[config.mk]
export PLATFORM = ihp-sg13g2
export DESIGN_NAME = fifo_rd_stream_adapter
export DESIGN_NICKNAME = d
export VERILOG_FILES = /design/src/rtl/fifo_rd_stream_adapter.sv
export SDC_FILE = /design/constraint.sdc
export NUM_CORES = 1
export LEC_CHECK = 0
export BUFFER_PORTS_ARGS = -buffer_cell sg13g2_buf_1
export CAP_MARGIN = 20
export CORE_MARGIN = 20
export CORE_UTILIZATION = 55
export CTS_CLUSTER_SIZE = 7
export DETAILED_ROUTE_END_ITERATION = 12
export GPL_ROUTABILITY_DRIVEN = 0
export PLACE_DENSITY = 0.78
export SLEW_MARGIN = 20
export SYNTH_ARGS = -nofsm -noshare
export SYNTH_HDL_FRONTEND = slang
export SYNTH_SLANG_ARGS = --single-unit
[constraint.sdc]
create_clock -name clk -period 1.2 [get_ports clk]
set_clock_uncertainty 0.15 [all_clocks]
set_input_delay 0.18 -clock clk [delete_from_list [all_inputs] [get_ports clk]]
set_output_delay 0.18 -clock clk [all_outputs]
set_load 0.005 [all_outputs]
[src/rtl/fifo_rd_stream_adapter.sv]
// Turns a 1-cycle-latency FIFO read port into a valid/ready stream: rden at N gives a word at N+2, then 1 word/cycle.
// Reads are issued only while buffered plus in-flight words stay below two, so any amount of m_ready backpressure is absorbed without loss.
module fifo_rd_stream_adapter #(
    parameter int DATA_W = 8,
    parameter int CNT_W  = 16
) (
    input  logic              clk,
    input  logic              rst,
    input  logic              fifo_empty,
    input  logic [DATA_W-1:0] fifo_rdata,
    output logic              fifo_rden,
    output logic              m_valid,
    output logic [DATA_W-1:0] m_data,
    input  logic              m_ready,
    output logic [CNT_W-1:0]  words_out
);

    typedef enum logic [1:0] {
        EMPTY = 2'd0,
        ONE   = 2'd1,
        TWO   = 2'd2
    } occ_e;

    occ_e              occ_q, occ_d;
    logic              inflight_q;
    logic              valid_q;
    logic [DATA_W-1:0] slot0_q, slot0_d;
    logic [DATA_W-1:0] slot1_q, slot1_d;
    logic [CNT_W-1:0]  words_q;

    logic       pop;
    logic       arrive;
    logic [2:0] pending;

    assign pop    = valid_q && m_ready;
    assign arrive = inflight_q;

    // Words that will occupy the buffer once the in-flight read lands, net of this cycle's pop.
    assign pending   = {1'b0, occ_q} + {2'b00, inflight_q} - {2'b00, pop};
    assign fifo_rden = !rst && !fifo_empty && (pending < 3'd2);

    always_comb begin
        occ_d   = occ_q;
        slot0_d = slot0_q;
        slot1_d = slot1_q;
        unique case (occ_q)
            EMPTY: begin
                if (arrive) begin
                    slot0_d = fifo_rdata;
                    occ_d   = ONE;
                end
            end
            ONE: begin
                if (arrive && pop) begin
                    slot0_d = fifo_rdata;
                end else if (arrive) begin
                    slot1_d = fifo_rdata;
                    occ_d   = TWO;
                end else if (pop) begin
                    occ_d = EMPTY;
                end
            end
            TWO: begin
                if (pop) begin
                    slot0_d = slot1_q;
                    occ_d   = ONE;
                end
            end
            default: occ_d = EMPTY;
        endcase
    end

    always_ff @(posedge clk) begin
        if (rst) begin
            occ_q      <= EMPTY;
            inflight_q <= 1'b0;
            valid_q    <= 1'b0;
            slot0_q    <= '0;
            slot1_q    <= '0;
            words_q    <= '0;
        end else begin
            occ_q      <= occ_d;
            inflight_q <= fifo_rden;
            valid_q    <= (occ_d != EMPTY);
            slot0_q    <= slot0_d;
            slot1_q    <= slot1_d;
            words_q    <= words_q + CNT_W'(pop);
        end
    end

    assign m_valid   = valid_q;
    assign m_data    = slot0_q;
    assign words_out = words_q;

endmodule
[ihp-sg13g2_excerpts/config.mk]
# Excerpt of ihp-sg13g2/config.mk
# The design's config.mk overrides what is set with ?=.
export DONT_USE_CELLS += \
sg13g2_lgcp_1 \
sg13g2_sighold \
sg13g2_slgcp_1 \
sg13g2_dfrbp_2
export MIN_ROUTING_LAYER    ?= Metal2
export MAX_ROUTING_LAYER    ?= Metal5
[ihp-sg13g2_excerpts/tech.lef]
# Excerpt of ihp-sg13g2/lef/sg13g2_tech.lef
LAYER Metal1
  TYPE ROUTING ;
  DIRECTION HORIZONTAL ;
  PITCH 0.42 ;
  WIDTH 0.16 ;
END Metal1
LAYER Metal2
  TYPE ROUTING ;
  DIRECTION VERTICAL ;
  PITCH 0.48 ;
  WIDTH 0.20 ;
END Metal2
LAYER Metal3
  TYPE ROUTING ;
  DIRECTION HORIZONTAL ;
  PITCH 0.42 ;
  WIDTH 0.20 ;
END Metal3
LAYER Metal4
  TYPE ROUTING ;
  DIRECTION VERTICAL ;
  PITCH 0.48 ;
  WIDTH 0.20 ;
END Metal4
LAYER Metal5
  TYPE ROUTING ;
  DIRECTION HORIZONTAL ;
  PITCH 0.42 ;
  WIDTH 0.20 ;
END Metal5
# Excerpt of ihp-sg13g2/lef/sg13g2_stdcell.lef
SITE CoreSite
  CLASS CORE ;
  SIZE 0.48 BY 3.78 ;
END CoreSite
[ihp-sg13g2_excerpts/setRC.tcl]
# Excerpt of ihp-sg13g2/setRC.tcl
# Resistance in kohm and capacitance in pF, per um of wire. Final timing uses extracted values instead.
set_layer_rc -layer Metal2 -resistance 2.53519E-03 -capacitance 1.69121E-04
set_layer_rc -layer Metal3 -resistance 1.54329E-03 -capacitance 1.82832E-04
set_layer_rc -layer Metal4 -resistance 6.31424E-04 -capacitance 1.66454E-04
set_layer_rc -layer Metal5 -resistance 6.84051E-04 -capacitance 8.57431E-05
set_wire_rc -signal -resistance 2.07259E-03 -capacitance 1.73072E-04
set_wire_rc -clock -resistance 2.48603E-03 -capacitance 1.44812E-04
[ihp-sg13g2_excerpts/cells.lib]
/* Parts of the Liberty data used for synthesis and timing (excerpt, values as in the source). It
   holds, for a selection of cell families, the type with the most instances after synthesis of the
   first run. Some cells of the worst setup path after layout of the first run are included. Delay
   tables are given for some arcs of that path. The other tables are samples, cut to their first
   index points. Everything else is left out. */
/* ihp-sg13g2/lib/sg13g2_stdcell_typ_1p20V_25C.lib */
library (sg13g2_stdcell_typ_1p20V_25C) {
  delay_model : table_lookup;
  capacitive_load_unit (1,pf);
  leakage_power_unit : "1pW";
  time_unit : "1ns";
  voltage_unit : "1V";
  nom_temperature : 25;
  nom_voltage : 1.2;
  operating_conditions (sg13g2_stdcell_typ_1p20V_25C) {
    process : 1;
    temperature : 25;
    voltage : 1.2;
  }
  lu_table_template (TIMING_DELAY_7x7ds1) {
    variable_1 : input_net_transition;
    variable_2 : total_output_net_capacitance;
  }
  power_lut_template (passive_POWER_7x1ds1) {
    variable_1 : input_transition_time;
  }
  cell (sg13g2_buf_2) {
    area : 9.072;
    pin (X) {
      direction : "output";
      function : "A";
      timing () {
        related_pin : "A";
        timing_sense : positive_unate;
        timing_type : combinational;
        cell_rise (TIMING_DELAY_7x7ds1) {
          index_1 ("0.0186, 0.0966, 0.174, 0.3294, 0.6408, 1.263, 2.5074");
          index_2 ("0.001, 0.0468, 0.078, 0.1296, 0.216, 0.36, 0.6");
          values ( \
            "0.0560683, 0.126202, 0.169967, 0.241918, 0.362315, 0.562233, 0.895548", \
            "0.0935084, 0.164723, 0.20844, 0.280341, 0.400506, 0.601202, 0.934418", \
            "0.117733, 0.190429, 0.234213, 0.306203, 0.42641, 0.626761, 0.960431", \
            "0.152792, 0.229717, 0.272788, 0.344359, 0.46425, 0.664215, 0.997503", \
            "0.200937, 0.287749, 0.330368, 0.401223, 0.520785, 0.719891, 1.05289", \
            "0.26609, 0.368462, 0.411913, 0.48229, 0.601108, 0.800279, 1.13212", \
            "0.354724, 0.48041, 0.528316, 0.600564, 0.719995, 0.917843, 1.24889" \
          );
        }
      }
    }
    pin (A) {
      direction : "input";
      capacitance : 0.00261926;
      rise_capacitance : 0.002663;
      fall_capacitance : 0.00257552;
    }
  }
  cell (sg13g2_dfrbpq_1) {
    area : 48.9888;
    cell_leakage_power : 510.516;
    pin (Q) {
      direction : "output";
      function : "IQ";
    }
    pin (CLK) {
      direction : "input";
      capacitance : 0.00276968;
      rise_capacitance : 0.00296935;
      fall_capacitance : 0.00253673;
      internal_power () {
        rise_power (passive_POWER_7x1ds1) {
          index_1 ("0.0186, 0.0966, 0.174");
          values ( \
            "0.0110468, 0.0106605, 0.0106869" \
          );
        }
      }
    }
    pin (D) {
      direction : "input";
      capacitance : 0.00141962;
      rise_capacitance : 0.00140953;
      fall_capacitance : 0.00142972;
    }
    pin (RESET_B) {
      direction : "input";
      capacitance : 0.00508666;
      rise_capacitance : 0.00509659;
      fall_capacitance : 0.00507838;
    }
    ff (IQ,IQN) {
      clear : "RESET_B'";
      clocked_on : "CLK";
      next_state : "D";
    }
  }
  cell (sg13g2_dfrbpq_2) {
    area : 50.8032;
    pin (Q) {
      direction : "output";
      function : "IQ";
      timing () {
        related_pin : "CLK";
        timing_sense : non_unate;
        timing_type : rising_edge;
        cell_fall (TIMING_DELAY_7x7ds1) {
          index_1 ("0.0186, 0.0966, 0.174, 0.3294, 0.6408, 1.263, 2.5074");
          index_2 ("0.001, 0.0468, 0.078, 0.1296, 0.216, 0.36, 0.6");
          values ( \
            "0.166796, 0.229169, 0.264228, 0.321604, 0.417295, 0.576601, 0.841756", \
            "0.204373, 0.266674, 0.301771, 0.359087, 0.454836, 0.614001, 0.879566", \
            "0.229688, 0.291984, 0.327085, 0.384473, 0.480137, 0.639458, 0.904642", \
            "0.266348, 0.328652, 0.363775, 0.42114, 0.516847, 0.676008, 0.941281", \
            "0.317347, 0.379652, 0.414753, 0.472102, 0.567793, 0.727, 0.992259", \
            "0.386113, 0.448498, 0.483598, 0.540978, 0.636648, 0.795895, 1.06114", \
            "0.47277, 0.535037, 0.570129, 0.627507, 0.723248, 0.882508, 1.14765" \
          );
        }
      }
    }
    pin (CLK) {
      direction : "input";
      capacitance : 0.00277906;
      rise_capacitance : 0.00297907;
      fall_capacitance : 0.00254571;
    }
    pin (D) {
      direction : "input";
      capacitance : 0.00142328;
      rise_capacitance : 0.00141333;
      fall_capacitance : 0.00143324;
    }
    pin (RESET_B) {
      direction : "input";
      capacitance : 0.00513072;
      rise_capacitance : 0.00514108;
      fall_capacitance : 0.00512209;
    }
    ff (IQ,IQN) {
      clear : "RESET_B'";
      clocked_on : "CLK";
      next_state : "D";
    }
  }
  cell (sg13g2_mux2_1) {
    area : 18.144;
    cell_leakage_power : 246.339;
    pin (X) {
      direction : "output";
      function : "(!S*A0)+(S*A1)";
    }
    pin (A0) {
      direction : "input";
      capacitance : 0.00278055;
      rise_capacitance : 0.00282301;
      fall_capacitance : 0.00273808;
    }
    pin (A1) {
      direction : "input";
      capacitance : 0.00288461;
      rise_capacitance : 0.0029269;
      fall_capacitance : 0.00284232;
    }
    pin (S) {
      direction : "input";
      capacitance : 0.00505031;
      rise_capacitance : 0.00509659;
      fall_capacitance : 0.00500403;
    }
  }
  cell (sg13g2_nor2_1) {
    area : 7.2576;
    cell_leakage_power : 82.9235;
    pin (Y) {
      direction : "output";
      function : "!(A+B)";
    }
    pin (A) {
      direction : "input";
      capacitance : 0.00304068;
      rise_capacitance : 0.00301218;
      fall_capacitance : 0.00306918;
    }
    pin (B) {
      direction : "input";
      capacitance : 0.00291906;
      rise_capacitance : 0.00299277;
      fall_capacitance : 0.00284534;
    }
  }
  cell (sg13g2_o21ai_1) {
    area : 9.072;
    pin (Y) {
      direction : "output";
      function : "!((A1+A2)*B1)";
      timing () {
        related_pin : "A1";
        timing_sense : negative_unate;
        timing_type : combinational;
        cell_rise (TIMING_DELAY_7x7ds1) {
          index_1 ("0.0186, 0.0966, 0.174, 0.3294, 0.6408, 1.263, 2.5074");
          index_2 ("0.001, 0.0234, 0.039, 0.0648, 0.108, 0.18, 0.3");
          values ( \
            "0.0668415, 0.223627, 0.330984, 0.508018, 0.804765, 1.29807, 2.12143", \
            "0.0953483, 0.256032, 0.363672, 0.540956, 0.837477, 1.33134, 2.15476", \
            "0.113884, 0.283765, 0.391799, 0.569293, 0.86581, 1.36012, 2.18272", \
            "0.14018, 0.334521, 0.447091, 0.626565, 0.923634, 1.41808, 2.24234", \
            "0.177062, 0.419033, 0.545726, 0.737104, 1.04045, 1.5361, 2.35958", \
            "0.230108, 0.545586, 0.69841, 0.92049, 1.25197, 1.76604, 2.59242", \
            "0.311662, 0.729801, 0.929623, 1.20332, 1.59581, 2.17108, 3.04503" \
          );
        }
      }
    }
    pin (A1) {
      direction : "input";
      capacitance : 0.00337155;
      rise_capacitance : 0.00346418;
      fall_capacitance : 0.00327892;
    }
    pin (A2) {
      direction : "input";
      capacitance : 0.0033406;
      rise_capacitance : 0.00352754;
      fall_capacitance : 0.00315366;
    }
    pin (B1) {
      direction : "input";
      capacitance : 0.00320963;
      rise_capacitance : 0.00329962;
      fall_capacitance : 0.00311964;
    }
  }
}
Yosys cells after proc, flatten, opt, wreduce, memory -nomap -nowiden
Cells that the tools add are included.
{"block": "totals", "ff_bits": 36, "output_inout_bits": 26, "elab_cells": 37}
{"block": "op_classes", "n_addsub": 3, "order_cmp": 1, "n_eq_ne": 5, "muxes": 10, "bitwise_logic": 1, "n_reduce_logical": 11}
{"cell": "2-to-1 mux 8 bit", "count": 3}
{"cell": "one-hot mux 8 bit (3 select lines)", "count": 1}
{"cell": "adder 16 x 1 -> 16 bit", "count": 1}
{"cell": "2-to-1 mux 2 bit", "count": 5}
{"cell": "inequality test 2 bit, second input constant", "count": 3}
{"cell": "one-hot mux 2 bit (3 select lines)", "count": 1}
{"cell": "logical AND 1 bit", "count": 4}
{"cell": "AND reduction 4 bit", "count": 1}
{"cell": "adder 2 x 1 -> 3 bit", "count": 1}
{"cell": "< comparator 3 x 2 -> 1 bit, second input constant", "count": 1}
{"cell": "AND reduction 3 bit", "count": 1}
{"cell": "nonzero test 3 bit", "count": 1}
{"cell": "subtractor 3 x 1 -> 3 bit", "count": 1}
{"cell": "== test 2 x 1 -> 1 bit, second input constant", "count": 1}
{"cell": "== test 2 bit, second input constant", "count": 1}
{"cell": "logical NOT 1 bit", "count": 2}
{"cell": "logical NOT 2 bit", "count": 1}
{"cell": "nonzero test 2 bit", "count": 1}
{"cell": "NOT 1 bit", "count": 1}

Logic depth before layout (Yosys ltp)
Gate-level depths: netlist of the first run.
{"block": "depth", "ltp_word": 6, "mapped_depth": 7, "mapped_depth_nobuf": 4}

Least setup slack after synthesis of the first run
OpenSTA, ideal clock, no wires.
{"block": "synth_timing", "path_kind": "reg2reg", "start": "register words_q[0], in the netlist words_out[0]", "end": "register words_q[12], in the netlist words_out[12]", "setup_ns": 0.126, "arrival_ns": 0.874, "path_slack_ns": 0.050, "stages_incl_launch_ff": 7, "synth_period_minus_slack_ns": 1.150, "cell_sequence": "dfrbpq_1 -> and4_1 -> buf_8 -> nand4_1 -> buf_4 -> or3_1 -> a21oi_1"}
{"block": "synth_via", "elab_chain_len": 1}
{"element": "start: declaration", "line_no": "29", "rtl": "logic [CNT_W-1:0] words_q;"}
{"element": "start signal: assignment", "line_no": "87", "rtl": "words_q <= words_q + CNT_W'(pop);"}
{"element": "adder 16 x 1 -> 16 bit", "line_no": "87"}
No other way between the ends.
A chain may end at the register's enable or synchronous reset.

Worst setup path after layout of the first run
{"block": "layout_timing", "start": "register valid_q, in the netlist m_valid", "end": "register slot0_q[1], in the netlist m_data[1]"}
{"block": "layout_via", "elab_chain_len": 4, "word_cells_on_any_way": 5}
{"element": "start: declaration", "line_no": "26", "rtl": "logic valid_q;"}
{"element": "start signal: assignment", "line_no": "84", "rtl": "valid_q <= (occ_d != EMPTY);"}
{"element": "logical AND 1 bit (*)", "line_no": "35", "rtl": "assign pop = valid_q && m_ready;"}
{"element": "logical AND 1 bit", "line_no": "54", "rtl": "if (arrive && pop) begin"}
{"element": "inequality test 2 bit (no line)"}
{"element": "AND reduction 4 bit (no line) (*)"}
{"element": "end signal: assignment", "line_no": "85", "rtl": "slot0_q <= slot0_d;"}
{"element": "end: declaration", "line_no": "27", "rtl": "logic [DATA_W-1:0] slot0_q, slot0_d;"}
Every way passes the cells marked *; elsewhere a longest branch is shown, timed or not.

Cells and area after synthesis of the first run, for the excerpt's cell types
{"cell": "dfrbpq_1", "count": 36, "area_um2": 1763.6}
{"cell": "mux2_1", "count": 17, "area_um2": 308.4}
{"cell": "nor2_1", "count": 15, "area_um2": 108.9}
{"cell": "o21ai_1", "count": 6, "area_um2": 54.4}
{"cell": "buf_2", "count": 2, "area_um2": 18.1}
{"cell": "other types (26)", "count": 109, "area_um2": 1251.9}
{"cell": "all cells", "count": 185, "area_um2": 3505.4}

Slew, load and delay along the final worst setup path of the first run
Loads are pin plus wire capacitance. Wire resistance can move a delay away from a plain table lookup.
{"block": "layout_launch", "path_kind": "reg2reg", "launch_clock_arrival_ns": 0.2199}
{"cell": "dfrbpq_2", "arc": "CLK to Q", "edge_in_out": "rise to fall", "wire_delay_in_ns": 0.0000, "input_slew_ns": 0.0450, "load_pF": 0.0138, "cell_delay_ns": 0.1970, "t_out_ns": 0.4169}
{"cell": "buf_1", "arc": "A to X", "edge_in_out": "fall to fall", "wire_delay_in_ns": 0.0001, "input_slew_ns": 0.0343, "load_pF": 0.0094, "cell_delay_ns": 0.0802, "t_out_ns": 0.4971}
{"cell": "buf_2", "arc": "A to X", "edge_in_out": "fall to fall", "wire_delay_in_ns": 0.0001, "input_slew_ns": 0.0383, "load_pF": 0.0093, "cell_delay_ns": 0.0814, "t_out_ns": 0.5786}
{"cell": "and3_1", "arc": "C to X", "edge_in_out": "fall to fall", "wire_delay_in_ns": 0.0001, "input_slew_ns": 0.0275, "load_pF": 0.0041, "cell_delay_ns": 0.0817, "t_out_ns": 0.6604}
{"cell": "o21ai_1", "arc": "A1 to Y", "edge_in_out": "fall to rise", "wire_delay_in_ns": 0.0000, "input_slew_ns": 0.0258, "load_pF": 0.0188, "cell_delay_ns": 0.1945, "t_out_ns": 0.8549}
{"cell": "buf_2", "arc": "A to X", "edge_in_out": "rise to rise", "wire_delay_in_ns": 0.0003, "input_slew_ns": 0.2137, "load_pF": 0.0239, "cell_delay_ns": 0.1635, "t_out_ns": 1.0187}
{"cell": "a21o_1", "arc": "A1 to X", "edge_in_out": "rise to rise", "wire_delay_in_ns": 0.0003, "input_slew_ns": 0.0636, "load_pF": 0.0044, "cell_delay_ns": 0.1122, "t_out_ns": 1.1312}
{"cell": "and3_1", "arc": "C to X", "edge_in_out": "rise to rise", "wire_delay_in_ns": 0.0000, "input_slew_ns": 0.0337, "load_pF": 0.0024, "cell_delay_ns": 0.1133, "t_out_ns": 1.2446}
{"block": "layout_capture", "arrival_ns": 1.2446, "required_ns": 1.1512, "path_slack_ns": -0.0934}

==> out/metrics.cfg, run 1 <==
[placed_design]
postPlaceCellArea_um2=4140
io_buffer_count=37
hpwl_mm=4.70
dp.cells=273

[global_route]
grt_use_metal2_pct=16.4
metal4_usage_pct=0
grt_pass1_vias=1679
top_usage_layer=Metal2
grt_max_degree=9
overflow=0
antenna_found_initial=0
grt_first_pass_wirelength_mm=10.1
grt_use_total_pct=6.37
use_metal3_pct=9.91

[layout]
final_cell_mix=buf_1, tiehi, dfrbpq_1, mux2_1, nor2_1
seq_area_um2=1770
syn_to_final_growth_pct=30.0
layout_commonest_cell=buf_1
fillCellCount=270
multi_input_area_um2=1570
layout.nets=319
layout.cells.non_filler=309
layout-drive-gt1-share_pct=12.6
diodes=0
final_area_um2=4560

[worst_setup_path]
end_kind=flop
r2r_slack_ns=-0.09
cp-start-kind=flop
path_class=reg -> reg
cp.arrival_ns=1.24
cp_data_required_time_ns=1.15
cp_max_fo=6
rr_worst_depth=7

[clock_tree]
cts_made_buffers=9
clk_pin_slew_worst_paths_ns=0.05
cts_max_path_buffers=2
cts_root_buffer=buf_4
cts_sinks=36
cts.htree.levels=3
cts_tree=built
clk_latency_ns=0.22

[floorplan]
tapcell.inserted=0
initial_core_util_pct=58.5
die_h_um=120
die_width_um=120
io-pin-count=38
placementRows=20
core_area_um2=5990
dieArea_um2=14400

[sta]
slew_violations=0
layout_min_cycle_time_ns=1.29
max_freq_mhz=773
relSlewSlack_pct=91.5
timing.final.crit_share_pct=108
tightest_slew_ns=0.214
setup_viol=17
drv_fanout=0
tns_ns=-0.786
rsz0062_at_grt=yes
setup_ws_ns=-0.0934
finalHoldViolCount=0

[synthesis]
synth-seq-cells=36
yosys.cell_types.count=31
syn_area_per_cell_um2=18.9
seq_area_frac_synth_pct=50.3
yosys_warnings=1
syn_area_um2=3510
postSynthCellCount=185

[power_and_ir_drop]
power_leakage_nw=114
p_total_mw=2.47
vdd_drop_max_mv=5.15
power.density_nw_per_um2=541

[flow_run]
cap_violations=0

[routing]
via_per_inst=5.17
wl_metal2_mm=3.53
wl_metal3_mm=2.81
dr.pass1.iters=4
drtIter0Drc=62
ant_nets=0
via_count=1596
metal4_length_um=125
routed_wl_mm=6.46
wl_per_cell_um=20.9
drc_errors=0

[worst_hold_path]
worstHoldPathType=in -> reg
hold_depth=3

[outcome]
failed_checks=setup timing
status=finished, violations left

synthesized netlist by cell type, drive strengths merged:
master,number,area (um^2)
nand3b,8,102
xnor2,4,58.1
o21ai,6,54.4
and4,2,29.0
and3,10,127
mux2,17,308
nor2b,4,39.9
a21o,8,102
nor4,4,54.4
dfrbpq,36,1760
tiehi,1,7.26
inv,3,16.3
or3,3,38.1
xor2,7,102
nand2b,4,41.7
nand4,9,98.0
nand3,5,45.4
buf,12,169
and2,11,102
nor2,15,109
a21oi,7,63.5
nand2,8,61.7
a221oi,1,14.5
layer usage:
| layer | part of all wire, % | up-vias |
|---|---|---|
| Metal3 | 43 | 27 |
| Metal1 | - | 889 |
| Metal2 | 55 | 680 |
| Metal4 | 1.9 | 0 |
| Metal5 | 0 | - |
flip-flops by register name, summed over array words and instances, names as in the netlist:
| name | count |
|---|---|
| m_valid | 1 |
| arrive | 1 |
| occ_q | 2 |
| m_data | 8 |
| slot1_q | 8 |
| words_out | 16 |
logic make-up (layout without fill, tap and decap cells):
group | Yosys count | in the layout | share of synthesized area [%]
and+or+nand+nor | 83 | 83 | 24.2
DFF | 36 | 36 | 50.3
AOI/OAI and AO/OA | 22 | 22 | 6.68
muxes | 17 | 17 | 8.80
buffers and inverters | 15 | 104 | 5.28
xor gates and xnor gates | 11 | 11 | 4.55
other | 1 | 36 | 0.207
area by class of cell:
class | count | share of cell area [%]
clock buffers | 9 | 2.87
clock inverters | 4 | 0.478
inverters | 3 | 0.358
multi-input cells | 133 | 34.4
flip-flops and latches | 36 | 38.8
tie cells | 36 | 5.73
repair buffers | 88 | 17.4
path summary, 6_finish.rpt:
kind                 start    endpoint
max                m_valid   m_data[1]
min          fifo_rdata[5]  slot1_q[5]
max reg2reg        m_valid   m_data[1]
min reg2reg      m_data[0]   m_data[0]
report_power, final:
group	total [mW]	switching (mW)	internal (mW)
clock	0.559	0.275	0.285
combinational	0.214	0.0996	0.115
sequential	1.69	0.0174	1.68
per-stage QoR:
stage                     worst slack, ns  hold slack, ns  util, %
after floorplan                    0.0495          0.0914        -
after global placement          -0.000219           0.149     69.2
after detailed placement          -0.0947           0.157     69.2
after CTS                         -0.0414          0.0809     74.1
after global routing               -0.158          0.0796     76.1
final                             -0.0934          0.0861     76.1
critical path, stage by stage, from the launching register on:
cell	delay, ns
dfrbpq_2	0.20
buf_1	0.08
buf_2	0.08
and3_1	0.08
o21ai_1	0.19
buf_2	0.16
a21o_1	0.11
and3_1	0.11
timing repair:
item                                   CTS  global route
cloned                                   0             0
pin swaps                                3            17
setup buffers                           11            12
setup endpoints to repair                4            26
gates resized for setup                  9             6
hold buffers                             1             0
endpoints found under the hold margin    1             0
(Power assumes the default switching activity.)
==> inputs of run 2 (changes only) <==
- CORE_MARGIN: 20 -> default
==> run 2 against run 1 <==
  * Combinational power is 4% lower
  * The run still ends with setup timing unresolved
  * Worst hold slack lost 0.0033 ns
  * Clock power is 2% higher
  * Sequential power about the same
  * Largest cell class unchanged
  * Core utilization is 0.91 points lower
  * Global-route usage is 0.40 points higher
  * Fmax decreased by 1.3%
==> out/metrics.cfg, run 2 (synthesis results as in run 1) <==
[outcome]
status=finished, violations left
failed_checks=setup timing

[power_and_ir_drop]
p_switching_uw=404  ; +3.0%
p_total_mw=2.47  ; about the same
p_int_mw=2.06  ; -0.50%
vdd_drop_max_mv=5.81  ; +13%
swShare_pct=16.4  ; +0.47 points
p_seq_share_pct=68.6  ; about the same
p_comb_share_pct=8.3  ; -0.4 points
power_leakage_nw=117  ; +2.9%
power_frac_clock_pct=23.1  ; +0.4 points
power.density_nw_per_um2=548  ; +1.3%

[routing]
via_per_inst=5.34  ; +3.4%
metal4_length_um=160  ; +28%
ant_nets=0  ; unchanged
dr.pass1.iters=4  ; unchanged
wl_per_cell_um=21.3  ; +1.7%
drc_errors=0  ; unchanged
wl_metal2_mm=3.58  ; +1.6%
via_count=1634  ; +2.4%
wl_metal3_mm=2.76  ; -1.6%
drtIter0Drc=120  ; +94%
routed_wl_mm=6.51  ; +0.76%

[floorplan]
die_width_um=115  ; -4.2%
die_h_um=115  ; -4.2%
core_area_um2=5990  ; unchanged
initial_core_util_pct=58.5  ; unchanged
placementRows=20  ; unchanged
dieArea_um2=13200  ; -8.2%
tapcell.inserted=0  ; unchanged
io-pin-count=38  ; unchanged

[sta]
fin_hold_ws_ns=0.0827  ; -0.00333 ns
drv_fanout=0  ; unchanged
slew_violations=0  ; unchanged
max_freq_mhz=763  ; -1.3%
timing.final.crit_share_pct=109  ; +1.5 points
setup_viol=12  ; -5
finalHoldViolCount=0  ; unchanged
tightest_slew_ns=0.189  ; -0.0250 ns
rsz0062_at_grt=yes
relSlewSlack_pct=92.5  ; +1.0 points
setup_ws_ns=-0.111  ; -0.0175 ns
layout_min_cycle_time_ns=1.31  ; +0.0175 ns

[global_route]
grt_use_total_pct=6.76  ; +0.40 points
grt_pass1_vias=1691  ; +0.71%
grt_max_degree=9  ; unchanged
antenna_found_initial=0  ; unchanged
overflow=0  ; unchanged
grt_first_pass_wirelength_mm=9.74  ; -3.4%

[worst_setup_path]
cp_data_required_time_ns=0.87  ; -0.28 ns
cp_max_fo=4  ; -2
cp-start-kind=flop
path_class=reg -> out
cp.arrival_ns=0.98  ; -0.26 ns
end_kind=primary output

[clock_tree]
cts_made_buffers=9  ; unchanged
clk_pin_slew_worst_paths_ns=0.04  ; about the same
cts_tree=built
cts_sinks=36  ; unchanged
cts_root_buffer=buf_4
cts_max_path_buffers=2  ; unchanged
cts.htree.levels=3  ; unchanged
clk_latency_ns=0.22  ; about the same

[layout]
largest_reg_flops=16  ; unchanged
layout_commonest_cell=buf_1
fillCellCount=262  ; -3.0%
final_cell_mix=buf_1, tiehi, dfrbpq_1, mux2_1, nor2_1
layout.nets=316  ; -0.94%
multi_input_area_um2=1590  ; +1.5%
syn_to_final_growth_pct=28.5
layout-drive-gt1-share_pct=12.7  ; +0.12 points
diodes=0  ; unchanged
final_area_um2=4500  ; -1.2%
seq_area_um2=1770  ; +0.10%

[placed_design]
postPlaceCellArea_um2=4110  ; -0.79%
io_buffer_count=37  ; unchanged
pre_cts_ws_ns=-0.0777  ; +0.0171 ns
hpwl_mm=4.37  ; -7.0%

[worst_hold_path]
worstHoldPathType=in -> reg

[flow_run]
cap_violations=0  ; unchanged

-- run 2: power groups by stage --
stage | clock [mW] | sequential [mW] | combinational (mW)
floorplan | 0 | 1.71 | 0.116
global placement | 0 | 1.71 | 0.170
detailed placement | 0 | 1.71 | 0.173
CTS | 0.578 | 1.69 | 0.194
global route | 0.627 | 1.70 | 0.228
finish | 0.570 | 1.69 | 0.205
-- run 2: per-stage QoR --
step / util [%] / TNS, ns / instances
detailed placement: 68.6 / -0.298 / 273
floorplan: - / 0 / 220
global route: 75.2 / -1.53 / 306
CTS: 73.9 / -0.165 / 299
global placement: 68.6 / -0.0324 / 273
finish: 75.2 / -0.436 / 306
-- run 2: final timing paths --
path,end,cells past startpoint,slack [ns],start
max,fifo_rden,6,-0.11,m_valid
max reg2reg,m_data[4],7,-0.06,occ_q[1]
min,slot1_q[7],3,0.08,fifo_rdata[7]
min reg2reg,m_data[0],2,0.17,m_data[0]
-- run 2: area by class of cell --
cell class                      count  share of cell area (%)
Clock buffer                        9                    2.90
Tie cell                           36                    5.80
Clock inverter                      4                   0.483
Sequential cell                    36                    39.3
Timing Repair Buffer               85                    15.8
Inverter                            3                   0.363
Multi-Input combinational cell    133                    35.4
-- run 2: layer usage --
metal   global-route usage (%)  vias up  share of wire [%]
Metal1                       -      879                  -
Metal3                    10.5       26                 42
Metal2                    17.4      729                 55
Metal5                       0        -                  0
Metal4                       0        0                2.5
-- run 2: timing repair --
action | 4_1_cts | 5_1_grt
gates resized for setup | 11 | 7
hold endpoints to repair | 1 | 0
pin swaps | 3 | 14
setup endpoints to repair | 3 | 25
hold buffers | 1 | 0
setup buffers | 12 | 12
-- run 2: worst max-delay path, cell delays in order, from the launching register on --
cell and delay [ns]:
dfrbpq_2 0.19, nand2_2 0.08, buf_1 0.11, nor4_2 0.11, nand2b_2 0.13, nor4_2 0.04, buf_2 0.09
==> inputs of run 3 (changes only) <==
- CELL_PAD_IN_SITES_DETAIL_PLACEMENT: default -> 0
- CELL_PAD_IN_SITES_GLOBAL_PLACEMENT: default -> 1
- CORE_UTILIZATION: 55 -> 41
- PLACE_DENSITY: 0.78 -> 0.75
- clock period: 1.2 -> 1.1 ns (I/O delays scaled with it)
==> run 3 against run 2 <==
  * The run still ends with setup timing unresolved
  * Cell count grew 4.6%
  * Clock-buffer cell count grew 2
  * Combinational power grew 16%
  * Die area grew 23%
  * First-iteration DRC count shrank 26%
  * Power grew 11%
  * Worst hold slack lost 0.023 ns
  * Clock power grew 14%
  * Wire length shrank 3.9%
  * Non-clock buffer count grew 12
==> out/metrics.cfg, run 3 (synthesis results as in run 1) <==
[sta]
tightest_slew_ns=0.172  ; -0.0172 ns
relSlewSlack_pct=93.2  ; +0.69 points
layout_min_cycle_time_ns=1.22
slew_violations=0  ; unchanged
setup_ws_ns=-0.116  ; -0.00459 ns
rsz0062_at_grt=yes
max_freq_mhz=823
setup_viol=27  ; +15
drv_fanout=0  ; unchanged
timing.final.crit_share_pct=111
fin_hold_ws_ns=0.0594  ; -0.0234 ns
finalHoldViolCount=0  ; unchanged

[placed_design]
hpwl_mm=4.80  ; +9.8%
postPlaceCellArea_um2=4300  ; +4.7%
io_buffer_count=37  ; unchanged

[routing]
dr.pass1.iters=4  ; unchanged
wl_per_cell_um=19.5  ; -8.1%
drtIter0Drc=89  ; -26%
via_count=1592  ; -2.6%
via_per_inst=4.98  ; -6.8%
ant_nets=0  ; unchanged
drc_errors=0  ; unchanged
routed_wl_mm=6.25  ; -3.9%

[outcome]
failed_checks=setup timing
status=finished, violations left

[clock_tree]
clk_latency_ns=0.23  ; about the same
clk_pin_slew_worst_paths_ns=0.04  ; about the same
cts_tree=built
cts_root_buffer=buf_4
cts_sinks=36  ; unchanged
cts.htree.levels=3  ; unchanged
cts_max_path_buffers=2  ; unchanged
cts_made_buffers=9  ; unchanged

[global_route]
grt_use_total_pct=5.75  ; -1.0 points
antenna_found_initial=0  ; unchanged
overflow=0  ; unchanged
grt_max_degree=9  ; unchanged
grt_pass1_vias=1755  ; +3.8%
grt_first_pass_wirelength_mm=10.1  ; +3.8%

[worst_setup_path]
cp_data_required_time_ns=0.78  ; -0.09 ns
path_class=reg -> out
rr_worst_depth=7  ; unchanged
path_cells=buf_2 -> nor4_1 -> nand2b_1 -> nor4_2 -> buf_2
cp_slowest_cell=dfrbpq_2
critPathMaxStageDelay_ns=0.20  ; about the same
end_kind=primary output
path_common_cell=buf_2
cp-start-kind=flop
cp_max_fo=5  ; +1
cp.arrival_ns=0.90  ; -0.08 ns

[power_and_ir_drop]
power.density_nw_per_um2=587  ; +7.0%
vdd_drop_max_mv=6.20  ; +6.7%
power_leakage_nw=248  ; +110%
p_total_mw=2.73  ; +11%

[floorplan]
die_h_um=127  ; +11%
dieArea_um2=16200  ; +23%
tapcell.inserted=0  ; unchanged
io-pin-count=38  ; unchanged
core_area_um2=8360  ; +40%
die_width_um=127  ; +11%
placementRows=24  ; +20%
initial_core_util_pct=41.9  ; -17 points

[layout]
final_area_um2=4660  ; +3.5%
diodes=0  ; unchanged
layout.nets=328  ; +3.8%
layout-drive-gt1-share_pct=14.4  ; +1.6 points
layout_commonest_cell=buf_1
syn_to_final_growth_pct=33.0
largest_reg_flops=16  ; unchanged
final_cell_mix=buf_1, tiehi, dfrbpq_1, mux2_1, nor2_1
fillCellCount=494  ; +89%

[flow_run]
cap_violations=0  ; unchanged

[worst_hold_path]
worstHoldPathType=in -> reg
hold_depth=3  ; unchanged

[run 3: layout make-up]
class	instances	area, um^2	share of cell area [%]
multi-input cells	133	1570	33.8
inverters	3	16.3	0.350
tie cells	36	261	5.61
clock buffers	11	145	3.11
flip-flops and latches	36	1770	38.1
clock inverters	4	21.8	0.467
repair buffers	97	867	18.6
[run 3: critical path, delay by kind of cell, from the launching register on]
kind                   cells  cell delay, ns
AND/OR/NAND/NOR            3            0.30
flip-flops                 1            0.20
buffers and inverters      2            0.18
[run 3: repair_timing]
item                       4_1_cts  5_1_grt
resized for setup               12        8
setup endpoints to repair       14       28
hold endpoints to repair         1        0
setup buffers                    6        7
hold buffers                     1        0
pin swaps                        3        6
cloned                           0        0
[run 3: power by group]
| group | total [mW] | switching [mW] | internal (mW) |
|---|---|---|---|
| registers | 1.85 | 0.0179 | 1.83 |
| clock network | 0.648 | 0.317 | 0.331 |
| logic | 0.238 | 0.107 | 0.131 |
[run 3: routing by layer]
metal   vias to the layer above  routed length, um  GRT usage [%]
Metal5                        -                  0              0
Metal4                        0                 63              0
Metal3                        6               2740           8.90
Metal2                      675               3450           14.8
Metal1                      911                  -              -
[run 3: metrics by stage]
step	utilization [%]	instances	setup slack [ns]	TNS [ns]
floorplan	-	220	0.00138	0
global placement	51.5	292	-0.137	-1.39
detailed placement	51.5	292	-0.135	-1.83
CTS	55.0	314	-0.132	-1.15
global route	55.8	320	-0.199	-3.51
finish	55.8	320	-0.116	-1.44
[run 3: final timing paths]
path                endpoint  slack, ns           from
setup / recovery   fifo_rden      -0.12       occ_q[0]
hold / removal    slot1_q[6]       0.06  fifo_rdata[6]
setup reg to reg  slot1_q[2]      -0.07        m_valid
hold reg to reg    m_data[0]       0.16      m_data[0]
